$ cat src/rtl/key_hit_decoder.sv
// Turns a pointer position and button press over the on-screen keyboard into
// note start/end pulses, with a debounced press and a hold length counted in ticks.
module key_hit_decoder #(
    parameter int unsigned DEBOUNCE_CYCLES = 16,
    parameter int unsigned TICK_CYCLES     = 1000,
    parameter int unsigned LEN_W           = 8
) (
    input  logic             clk,
    input  logic             reset,
    input  logic             enable,
    input  logic             press,
    input  logic [9:0]       x,
    input  logic [8:0]       y,
    input  logic             octave,
    output logic [4:0]       note,
    output logic             note_valid,
    output logic             finish_len,
    output logic [LEN_W-1:0] len,
    output logic             active
);

    localparam int unsigned DB_W = (DEBOUNCE_CYCLES > 1) ? $clog2(DEBOUNCE_CYCLES) : 1;
    localparam int unsigned TK_W = (TICK_CYCLES > 1) ? $clog2(TICK_CYCLES) : 1;
    localparam logic [DB_W-1:0] DB_LAST = DB_W'(DEBOUNCE_CYCLES - 1);
    localparam logic [TK_W-1:0] TK_LAST = TK_W'(TICK_CYCLES - 1);

    typedef enum logic [1:0] {
        ST_IDLE = 2'd0,
        ST_HELD = 2'd1,
        ST_GAP  = 2'd2
    } state_t;

    state_t           r_state;
    state_t           w_state_nxt;
    logic             w_hit;
    logic [3:0]       w_semi;
    logic [4:0]       w_note_nxt;
    logic             r_filt;
    logic             r_filt_d;
    logic [DB_W-1:0]  r_db_cnt;
    logic [TK_W-1:0]  r_tick;
    logic [3:0]       r_semi;
    logic [4:0]       r_note;
    logic [LEN_W-1:0] r_len;
    logic             r_note_valid;
    logic             r_finish_len;
    logic             r_active;
    logic             w_rise;
    logic             w_ok;
    logic             w_start;
    logic             w_finish;

    // Black keys take precedence in the upper band; white key index is (x-1)/54 via thresholds.
    always_comb begin
        w_hit  = 1'b0;
        w_semi = 4'd0;
        if (x >= 10'd1 && x <= 10'd378 && y <= 9'd229) begin
            w_hit = 1'b1;
            if (y < 9'd132 && x >= 10'd37 && x <= 10'd72)
                w_semi = 4'd1;
            else if (y < 9'd132 && x >= 10'd91 && x <= 10'd126)
                w_semi = 4'd3;
            else if (y < 9'd132 && x >= 10'd199 && x <= 10'd234)
                w_semi = 4'd6;
            else if (y < 9'd132 && x >= 10'd253 && x <= 10'd288)
                w_semi = 4'd8;
            else if (y < 9'd132 && x >= 10'd307 && x <= 10'd342)
                w_semi = 4'd10;
            else if (x <= 10'd54)
                w_semi = 4'd0;
            else if (x <= 10'd108)
                w_semi = 4'd2;
            else if (x <= 10'd162)
                w_semi = 4'd4;
            else if (x <= 10'd216)
                w_semi = 4'd5;
            else if (x <= 10'd270)
                w_semi = 4'd7;
            else if (x <= 10'd324)
                w_semi = 4'd9;
            else
                w_semi = 4'd11;
        end
    end

    assign w_note_nxt = (octave ? 5'd12 : 5'd0) + {1'b0, w_semi};

    always_ff @(posedge clk or posedge reset) begin
        if (reset) begin
            r_filt   <= 1'b0;
            r_filt_d <= 1'b0;
            r_db_cnt <= '0;
        end else begin
            r_filt_d <= r_filt;
            if (press != r_filt) begin
                if (r_db_cnt == DB_LAST) begin
                    r_filt   <= press;
                    r_db_cnt <= '0;
                end else begin
                    r_db_cnt <= r_db_cnt + 1'b1;
                end
            end else begin
                r_db_cnt <= '0;
            end
        end
    end

    assign w_rise = r_filt & ~r_filt_d;
    assign w_ok   = enable & r_filt & w_hit;

    always_ff @(posedge clk or posedge reset) begin
        if (reset)
            r_state <= ST_IDLE;
        else
            r_state <= w_state_nxt;
    end

    always_comb begin
        w_state_nxt = r_state;
        case (r_state)
            ST_IDLE: if (w_rise && w_ok) w_state_nxt = ST_HELD;
            ST_HELD: begin
                if (!enable || !r_filt || !w_hit)
                    w_state_nxt = ST_IDLE;
                else if (w_semi != r_semi)
                    w_state_nxt = ST_GAP;
            end
            ST_GAP:  w_state_nxt = w_ok ? ST_HELD : ST_IDLE;
            default: w_state_nxt = ST_IDLE;
        endcase
    end

    always_comb begin
        w_start  = 1'b0;
        w_finish = 1'b0;
        case (r_state)
            ST_IDLE: w_start  = w_rise && w_ok;
            ST_HELD: w_finish = (w_state_nxt != ST_HELD);
            ST_GAP:  w_start  = w_ok;
            default: ;
        endcase
    end

    // The tick on the finishing cycle is still counted so finish_len shows the final length.
    always_ff @(posedge clk or posedge reset) begin
        if (reset) begin
            r_tick       <= '0;
            r_semi       <= '0;
            r_note       <= '0;
            r_len        <= '0;
            r_note_valid <= 1'b0;
            r_finish_len <= 1'b0;
            r_active     <= 1'b0;
        end else begin
            r_note_valid <= w_start;
            r_finish_len <= w_finish;
            if (w_start) begin
                r_semi   <= w_semi;
                r_note   <= w_note_nxt;
                r_len    <= '0;
                r_tick   <= '0;
                r_active <= 1'b1;
            end else if (r_state == ST_HELD) begin
                if (r_tick == TK_LAST) begin
                    r_tick <= '0;
                    if (r_len != '1)
                        r_len <= r_len + 1'b1;
                end else begin
                    r_tick <= r_tick + 1'b1;
                end
                if (w_finish)
                    r_active <= 1'b0;
            end
        end
    end

    assign note       = r_note;
    assign note_valid = r_note_valid;
    assign finish_len = r_finish_len;
    assign len        = r_len;
    assign active     = r_active;

endmodule

$ cat config.mk
export PLATFORM = asap7
export DESIGN_NAME = key_hit_decoder
export DESIGN_NICKNAME = d
export VERILOG_FILES = /design/src/rtl/key_hit_decoder.sv
export SDC_FILE = /design/constraint.sdc
export NUM_CORES = 1
export LEC_CHECK = 0
export BUFFER_PORTS_ARGS = -buffer_cell BUFx2_ASAP7_75t_R
export CORE_MARGIN = 1.5
export CORE_UTILIZATION = 59
export CORNER = BC
export CTS_CLUSTER_DIAMETER = 30
export CTS_CLUSTER_SIZE = 28
export DETAILED_ROUTE_END_ITERATION = 7
export PLACE_DENSITY = 0.82
export SLEW_MARGIN = 20
export SYNTH_ARGS = -nofsm -noshare
export SYNTH_HDL_FRONTEND = slang
export SYNTH_SLANG_ARGS = --single-unit
$ cat constraint.sdc
# times in ps, capacitances in fF
create_clock -name clk -period 279 [get_ports clk]
set_input_delay 27.9 -clock clk [delete_from_list [all_inputs] [get_ports clk]]
set_output_delay 27.9 -clock clk [all_outputs]
set_load 3 [all_outputs]
==> run summary, run 1 <==
Die Ht: 11.3 um
vias per cell: 6.95
area grow syn2layout: 16.6%
fraction of registers with async set/reset: 1.00
final worst clock skew: 3.58 ps
vias: 3154
RSZ-0062 raised after global routing: false
DR pass1 iterations: 4
clock latency on the worst-skew pair: 39 ps
clock sinks: 36
critical-path cell list: OR2x2 -> OR3x1 -> OR5x1 -> NAND2x1 -> AO21x1 -> OR2x2 -> XNOR2x2 -> AND2x2
arrival time worst endpoint: 282 ps
Starting Density: 0.611
TritonCTS clock tree: done
Clk pin slew, worst setup/hold paths: 25 ps
Final Setup Violations: 0
relative slew slack: 0.628
peak fanout along the critical path: 5
Final period util: 0.920
Layout Nets: 417
Final min period: 257 ps
Synth Warn #: 1
compound-cell area share of the yosys netlist: 0.228
placed cell areas: 47.0 um2
Crit-path slowest cell: DFFASRHQNx1
Starting DRT DRC Count: 135
# hold bufs at CTS: 0
top cell type's share of synthesized area: 0.334
Post-Place Cells: 446
commonest non-fill, non-tap cell in the layout: BUFx2
post-synth cell types: 45
vias in the first global route: 2959
IO buf count: 38
cell mode on critical path: OR2x2
total CTS buffers: 5
Fin Setup TNS: 0 ps
Pins Over Slew Limit: 0
final std cells w/o fill: 454
largest family of logic cells by synthesized area: simple AND/OR/NAND/NOR gates
Adder-Cell Fraction of Synth Area: 0
Crit path required time: 304 ps
FMAX: 3900 MHz
Top FF cell, synth: DFFASRHQNx1
global placer's final weighted congestion: 0.532
largest net degree at the start of global routing: 21
Rows: 30
postcts setup bufs: 0
cells taking the most area after synthesis: DFFASRHQNx1 33%, AND2x2 4.1%, AO21x1 4.1%
status: complete, no violations
Post-Syn Area: 40.9 um2
Place WS: 1.22 ps
PostCTS Resize Cnt: 0
detailed-placement wirelength estimate: 635 um
Die W: 11.3 um
Final Hold Vio Count: 0
die area: 128 um2
critical path launch point type: register
first-pass GRT wire length: 1320 um
post-detailed-route count of antenna-violating nets: 0
most frequent cells in the layout: 44 x BUFx2, 36 x DFFASRHQNx1, 36 x TIEHIx1
Simple-Gate Fraction of Synth Area: 0.321
final instance area: 47.7 um2
Slew @ Worst Pin: 119 ps
grt ovf: 0
Power Density: 6850 nW/um2
syn_area_per_cell: 0.132 um2
Ant. Diodes: 0
kind of critical path: reg2reg
post-synthesis sequential area ratio: 0.334
CP endpoint kind: register
H-Tree Level Count: 2
final worst slack: 22.4 ps
Max Buffers Root-to-Sink: 2
WL final: 788 um
Max Cap Viol: 0
# IOs: 40
leading area contributor after synthesis: DFFASRHQNx1
XOR/XNOR share of the synthesized area: 0.0353
max incr delay on CP: 56 ps
clock root buffer: BUFx2
CORE AREA: 66.9 um2
# DRC: 0
VDD IR max: 0.00170 V
Syn Inst Count: 310
Synth Register Bits: 36
P_leak: 0.0257 uW
Total Routing Usage GR: 0.0785
WL/cell: 1.74 um
worst hold path type: in2reg
fraction of layout instances using a drive strength above 1: 0.358
cells by family (layout without fill, tap and decap cells):
kind of cell / after synthesis / in the layout
AND/OR/NAND/NOR: 134 / 134
AO/OA/AOI/OAI: 79 / 79
XOR/XNOR: 9 / 9
buffers and inverters: 51 / 100
other: 1 / 36
flip-flops: 36 / 36
state kept, by name (all words and copies together) (netlist names):
signal / cells
r_tick: 10
note: 3
r_state: 2
r_filt: 1
finish_len: 1
r_db_cnt: 4
active: 1
r_semi: 4
note_valid: 1
r_filt_d: 1
len: 8
through the flow:
stage | hold slack [ps] | total power (uW) | util
after CTS | 2.42 | 328 | 0.712
after detailed placement | 43.7 | 217 | 0.702
after global placement | 42.0 | 216 | 0.702
final | 3.30 | 327 | 0.712
after floorplan | 32.8 | 198 | -
after global routing | 0.112 | 339 | 0.712
per-layer routing:
metal / global-route usage / wire [um] / vias up / share of wire
M7: 0 / 0 / - / 0
M6: 0 / 0 / 0 / 0
M5: 0.0188 / 14 / 0 / 0.018
M4: 0.0252 / 71 / 13 / 0.090
M3: 0.170 / 417 / 162 / 0.53
M2: 0.165 / 284 / 1731 / 0.36
M1: - / - / 1248 / -
synth_stat cells, types with 5 or more instances:
master,count
OR3x1,17
NAND2x1,15
AND2x2,19
OR3x2,5
NOR2x1,8
AND5x1,6
AOI21x1,7
OAI21x1,13
OR4x1,13
OR2x2,11
AND3x1,16
OA211x2,7
XOR2x2,6
AO21x1,19
OA21x2,13
INVx1,32
BUFx2,8
OR5x1,8
BUFx6f,6
DFFASRHQNx1,36
where the power goes:
part           switching, uW  internal (uW)  leakage [uW]  total, uW
Sequential              3.03            118       0.00373        121
Combinational           52.9           39.6        0.0215       92.6
Clock                   65.9           47.1      0.000478        113
final cells by class:
| cell class | count | area, um2 |
|---|---|---|
| Tie cell | 36 | 1.57 |
| Tap cell | 60 | 1.75 |
| Sequential cell | 36 | 13.6 |
| Inverter | 34 | 1.53 |
| Clock inverter | 1 | 0.0875 |
| Multi-Input combinational cell | 222 | 23.9 |
| Clock buffer | 7 | 0.612 |
| Timing Repair Buffer | 58 | 4.58 |
| Fill cell | 376 | 19.2 |
worst max-delay path: cells and delay by family, from the launching register on:
kind | cells | cell delay, ps
AOI/OAI and AO/OA | 1 | 20
xor gates and xnor gates | 1 | 22
DFF | 1 | 56
and+or+nand+nor | 6 | 143
worst paths after layout:
check	startpoint	to	slack [ps]	cells after the start
setup / recovery	len[0]	len[5]	22	8
max in group asynchronous	reset	r_tick[2]	199	3
min in group asynchronous	reset	r_tick[9]	14	2
setup reg to reg	len[0]	len[5]	22	8
hold / removal	press	r_filt	3	2
hold reg to reg	len[7]	len[7]	43	1
Power figures use the tool's default switching activity.
==> inputs of run 2 (changes only) <==
--- a/config.mk
+++ b/config.mk
@@ -5,14 +5,15 @@
 export SDC_FILE = /design/constraint.sdc
 export NUM_CORES = 1
 export LEC_CHECK = 0
+export ABC_AREA = 1
 export BUFFER_PORTS_ARGS = -buffer_cell BUFx2_ASAP7_75t_R
 export CORE_MARGIN = 1.5
-export CORE_UTILIZATION = 59
+export CORE_UTILIZATION = 60
 export CORNER = BC
 export CTS_CLUSTER_DIAMETER = 30
 export CTS_CLUSTER_SIZE = 28
 export DETAILED_ROUTE_END_ITERATION = 7
-export PLACE_DENSITY = 0.82
+export PLACE_DENSITY = 0.83
 export SLEW_MARGIN = 20
 export SYNTH_ARGS = -nofsm -noshare
 export SYNTH_HDL_FRONTEND = slang
==> run 2 against run 1 <==
Net effect:
- synthesized cell count increased by 35%
- clock-buffer cell count unchanged
- via count increased by 7.4%
- area after synthesis increased by 18%
- power increased by 2.5%
- worst hold slack worse by 1.1 ps
- clock skew down 0.38 ps
- first-iteration DRC count fell by 59%
- combinational power rose by 7.8%
- sequential share of layout area is 3.4 points lower
- die area is 12% higher
- critical path type unchanged
- critical endpoint unchanged
==> run summary, run 2 <==
Total Routing Usage GR: 0.0710
placed cell areas: 53.4 um2
Die W: 12.0 um
# DRC: 0
most frequent cells in the layout: 77 x INVx1, 63 x NOR2x1, 53 x NAND2x1
fillcell total: 430
status: complete, no violations
Place WS: 18.0 ps
Crit path required time: 304 ps
final std cells w/o fill: 555
syn_area_per_cell: 0.116 um2
FMAX: 3920 MHz
Biggest register: r_tick
Final Hold Vio Count: 0
# IOs: 40
top cell type's share of synthesized area: 0.282
peak fanout along the critical path: 6
relative slew slack: 0.763
FF-to-FF path depth: 10
Max Buffers Root-to-Sink: 2
Max Cap Viol: 0
Starting DRT DRC Count: 55
final worst slack: 24.2 ps
commonest non-fill, non-tap cell in the layout: INVx1
Layout Nets: 515
area of the multi-input gates: 28.9 um2
TritonCTS clock tree: done
Worst R2R End: len[5]
WL/cell: 1.49 um
Top FF cell, synth: DFFASRHQNx1
most frequent cells after synthesis: 77 x INVx1, 63 x NOR2x1, 53 x NAND2x1, 36 x DFFASRHQNx1, 29 x OAI21x1
Synth Warn #: 1
Die Ht: 12.0 um
vias per cell: 6.10
total CTS buffers: 5
grt ovf: 0
area grow syn2layout: 11.8%
Power Density: 6200 nW/um2
WL final: 829 um
RSZ-0062 raised after global routing: false
global placer's final weighted congestion: 0.534
vias: 3386
arrival time worst endpoint: 279 ps
worst hold path type: in2reg
Rows: 32
clock root buffer: BUFx2
M4 Use GR: 0.0189
CP startpoint: len[0]
Crit-path slowest cell: DFFASRHQNx1
vias in the first global route: 3263
cells taking the most area after synthesis: DFFASRHQNx1 28%, NOR2x1 11%, NAND2x1 9.6%
VDD IR max: 0.00237 V
max reg flops: 10
Pins Over Slew Limit: 0
# hold bufs at CTS: 0
Final Setup Violations: 0
Syn Inst Count: 418
fraction of registers with async set/reset: 1.00
register-to-register setup slack: 24 ps
post-synth cell types: 33
Final period util: 0.913
GR Layer Usage M2: 0.141
Ant. Diodes: 0
CP endpoint: len[5]
post-detailed-route count of antenna-violating nets: 0
leading area contributor after synthesis: DFFASRHQNx1
Post-Place Cells: 548
Final min period: 255 ps
Slew @ Worst Pin: 75.8 ps
max incr delay on CP: 58 ps
M3 GRT Util: 0.162
first-pass GRT wire length: 1400 um
Clk pin slew, worst setup/hold paths: 23 ps
fraction of layout instances using a drive strength above 1: 0.218
CORE AREA: 77.4 um2
clock latency on the worst-skew pair: 37 ps
H-Tree Level Count: 2
CP endpoint kind: register
IO buf count: 38
detailed-placement wirelength estimate: 714 um
largest net degree at the start of global routing: 37
PostCTS Resize Cnt: 0
cell mode on critical path: NAND2x2
Starting Density: 0.624
post-synthesis sequential area ratio: 0.282
P_leak: 0.0303 uW
FF-to-FF Start: len[0]
Fin Setup TNS: 0 ps
Post-Syn Area: 48.4 um2
die area: 143 um2
clock sinks: 36
critical-path cell list: NOR2x1 -> AND3x1 -> INVx1 -> OR4x1 -> OA21x2 -> AO21x1 -> AND3x4 -> NAND2x2 -> NAND2x2 -> NOR2x2
DR pass1 iterations: 3
critical path launch point type: register
final worst clock skew: 3.20 ps
kind of critical path: reg2reg
Seq. cell area: 13.6 um2
busiest grt layer: M3
final instance area: 54.1 um2
postcts setup bufs: 0
Synth Register Bits: 36
most numerous cell in the Yosys netlist: INVx1
[run 2: worst min path at each step]
| stage | to | slack (ps) | startpoint | depth (start not counted) |
|---|---|---|---|---|
| after CTS | r_filt | 2 | press | 2 |
| after global routing | r_filt | 0.1 | press | 2 |
| after global placement | note[3] | 38 | note[3] | 1 |
| after floorplan | r_filt | 31 | press | 1 |
| after detailed placement | note[3] | 38 | note[3] | 1 |
| final | r_filt | 2 | press | 2 |
[run 2: report_power, final]
part / total, uW / internal, uW / switching [uW]
sequential: 123 / 121 / 1.32
clock: 113 / 52.8 / 59.8
combinational: 99.8 / 30.2 / 69.5
[run 2: layer usage]
metal,routed length (um),part of all wire
M3,457,0.55
M2,289,0.35
M6,0,0
M4,59,0.071
M7,0,0
M5,23,0.028
[run 2: cell families after synthesis]
group	synth area share
AOI/OAI and AO/OA	0.198
xor gates and xnor gates	0.0235
buffers and inverters	0.120
DFF	0.282
other	0.000904
and+or+nand+nor	0.376
[run 2: per-stage QoR]
stage | hold WS, ps | total power [uW] | utilization
floorplan | 30.8 | 216 | -
global placement | 37.8 | 225 | 0.689
detailed placement | 38.5 | 226 | 0.689
CTS | 1.64 | 336 | 0.698
global route | 0.131 | 347 | 0.698
finish | 2.23 | 335 | 0.698
[run 2: layout make-up]
| type | instances | share of cell area |
|---|---|---|
| Sequential cell | 36 | 0.252 |
| Clock buffer | 7 | 0.0124 |
| Multi-Input combinational cell | 280 | 0.534 |
| Timing Repair Buffer | 47 | 0.0658 |
| Tie cell | 36 | 0.0291 |
| Tap cell | 64 | 0.0345 |
| Inverter | 85 | 0.0717 |
[run 2: critical path: cells and delay by family (launching register included)]
kind	cells	cell delay, ps
flip-flops	1	58
buffers and inverters	1	10
AND/OR/NAND/NOR	7	125
AO/OA/AOI/OAI	2	46
==> inputs of run 3 (changes only) <==
--- a/config.mk
+++ b/config.mk
@@ -13,6 +13,7 @@
 export CTS_CLUSTER_DIAMETER = 30
 export CTS_CLUSTER_SIZE = 28
 export DETAILED_ROUTE_END_ITERATION = 7
+export GPL_TIMING_DRIVEN = 0
 export PLACE_DENSITY = 0.83
 export SLEW_MARGIN = 20
 export SYNTH_ARGS = -nofsm -noshare
==> constraint.sdc (replaced) <==
# times in ps, capacitances in fF
create_clock -name clk -period 270 [get_ports clk]
set_input_delay 27 -clock clk [delete_from_list [all_inputs] [get_ports clk]]
set_output_delay 27 -clock clk [all_outputs]
set_load 3 [all_outputs]
==> run 3 against run 2 <==
Net effect:
- combinational power grew 6%
- worst setup slack lost 11 ps
- clock power increased by 4%
- design area rose by 0.89%
- global-route usage is 0.13 points higher
- cell count fell by 0.36%
- maximum frequency down 0.63%
- power is 4.6% higher
- worst hold slack improved by 11 ps
- clock-buffer cell count stayed put
- register-to-register slack got worse by 11 ps
- wire length grew 1.4%
- critical path type unchanged
- critical endpoint unchanged
==> run summary, run 3 (synthesis gave the netlist of run 2 again) <==
status: complete, no violations
clock latency on the worst-skew pair: 38 ps
Worst R2R End: len[5]
clock sinks: 36
Rows: 32
Die Ht: 12.0 um
detailed-placement wirelength estimate: 705 um
largest net degree at the start of global routing: 37
Final min period: 256 ps
# IOs: 40
H-Tree Level Count: 2
CP endpoint: len[5]
kind of critical path: reg2reg
FF-to-FF path depth: 11
CP endpoint kind: register
max reg flops: 10
Total Routing Usage GR: 0.0722
TritonCTS clock tree: done
part of the power in combinational logic: 0.301
fraction of layout instances using a drive strength above 1: 0.215
cell mode on critical path: NAND2x2
max incr delay on CP: 59 ps
RSZ-0062 raised after global routing: false
relative slew slack: 0.341
global placer's final weighted congestion: 0.526
final worst clock skew: 3.68 ps
fillcell total: 430
M2 Wirelength: 301 um
DR pass1 iterations: 4
vias in the first global route: 3260
clock share of power: 0.337
final worst slack: 13.6 ps
IO buf count: 28
Place WS: 10.8 ps
Final Hold Vio Count: 0
Max Cap Viol: 0
WL final: 841 um
Clk pin slew, worst setup/hold paths: 24 ps
internal power: 214 uW
Starting DRT DRC Count: 69
WL/cell: 1.52 um
Layout Nets: 513
grt ovf: 0
M3 wire len: 451 um
most frequent cells in the layout: 77 x INVx1, 63 x NOR2x1, 53 x NAND2x1
CORE AREA: 77.4 um2
die area: 143 um2
Slew @ Worst Pin: 211 ps
Fin Setup TNS: 0 ps
critical path launch point type: register
vias per cell: 6.20
Ant. Diodes: 0
Max Buffers Root-to-Sink: 2
Switching Fraction: 0.390
VDD IR max: 0.00183 V
first-pass GRT wire length: 1430 um
P_leak: 0.0309 uW
Final period util: 0.950
Biggest register: r_tick
postcts setup bufs: 0
arrival time worst endpoint: 281 ps
Seq pwr share: 0.362
worst hold path type: in2reg
WL M4: 61 um
FMAX: 3900 MHz
clock root buffer: BUFx2
total CTS buffers: 5
area grow syn2layout: 12.8%
peak fanout along the critical path: 8
Pins Over Slew Limit: 0
Die W: 12.0 um
Power Density: 6420 nW/um2
Crit path required time: 295 ps
# DRC: 0
CP startpoint: len[0]
critical-path cell list: NOR2x1 -> AND3x1 -> INVx1 -> OR4x1 -> OA21x2 -> AO21x1 -> BUFx6f -> AND3x4 -> NAND2x2 -> NAND2x2 -> NOR2x2
FF-to-FF Start: len[0]
register-to-register setup slack: 14 ps
Starting Density: 0.624
net switching power: 136 uW
post-detailed-route count of antenna-violating nets: 0
Crit-path slowest cell: DFFASRHQNx1
vias: 3428
Hold Slack: 13.0 ps
Final Setup Violations: 0
commonest non-fill, non-tap cell in the layout: INVx1
[run 3: cell count changes in the layout (fill, tap and decap cells not counted), sizes merged]
| cell | previous run | this run |
|---|---|---|
| BUF | 54 | 52 |
[run 3: routing by layer]
metal / track usage / part of all wire / vias to the layer above
M1: - / - / 1394
M3: 0.159 / 0.54 / 160
M4: 0.0178 / 0.073 / 24
M6: 0 / 0 / 0
M7: 0 / 0 / -
M2: 0.150 / 0.36 / 1850
M5: 0.0206 / 0.032 / 0
[run 3: worst max-delay path, delay by kind of cell, from the launching register on]
kind | cells | cell delay (ps)
simple gates | 7 | 120
flops | 1 | 59
buf+inv | 2 | 26
compound gates | 2 | 35
[run 3: worst min path at each step]
| stage | endpoint | slack, ps | cells past startpoint | start |
|---|---|---|---|---|
| 2_1_floorplan | r_filt | 30 | 1 | press |
| 3_3_place_gp | note[3] | 38 | 1 | note[3] |
| 3_5_place_dp | active | 39 | 1 | active |
| 4_1_cts | r_filt | 1 | 2 | press |
| 5_1_grt | r_filt | 12 | 3 | press |
| 6_report | r_filt | 13 | 3 | press |
[run 3: layout make-up]
| cell class | count | area [um2] | share of cell area |
|---|---|---|---|
| Multi-Input combinational cell | 280 | 28.9 | 0.529 |
| Tie cell | 36 | 1.57 | 0.0289 |
| Tap cell | 64 | 1.87 | 0.0342 |
| Clock buffer | 7 | 0.671 | 0.0123 |
| Sequential cell | 36 | 13.6 | 0.250 |
| Buffer | 16 | 1.92 | 0.0353 |
| Inverter | 85 | 3.88 | 0.0711 |
| Timing Repair Buffer | 29 | 2.11 | 0.0388 |
[run 3: power by group through the flow]
stage | Sequential [uW] | Clock (uW) | Combinational (uW)
global placement | 131 | 0 | 104
floorplan | 131 | 0 | 91.9
finish | 127 | 118 | 106
global route | 127 | 125 | 110
CTS | 127 | 120 | 105
detailed placement | 131 | 0 | 105
[run 3: repair_timing]
item                      CTS  global route
gates resized for setup     0             0
hold endpoints to repair    0             1
hold buffers                0             1
[run 3: metrics by stage]
| stage | util | cell area, um2 | cells | power, uW |
|---|---|---|---|---|
| 6_report | 0.704 | 54.5 | 553 | 350 |
| 5_1_grt | 0.704 | 54.5 | 553 | 362 |
| 4_1_cts | 0.703 | 54.5 | 552 | 352 |
| 3_5_place_dp | 0.695 | 53.8 | 545 | 236 |
| 3_3_place_gp | 0.695 | 53.8 | 545 | 235 |
| 2_1_floorplan | - | 49.9 | 453 | 223 |
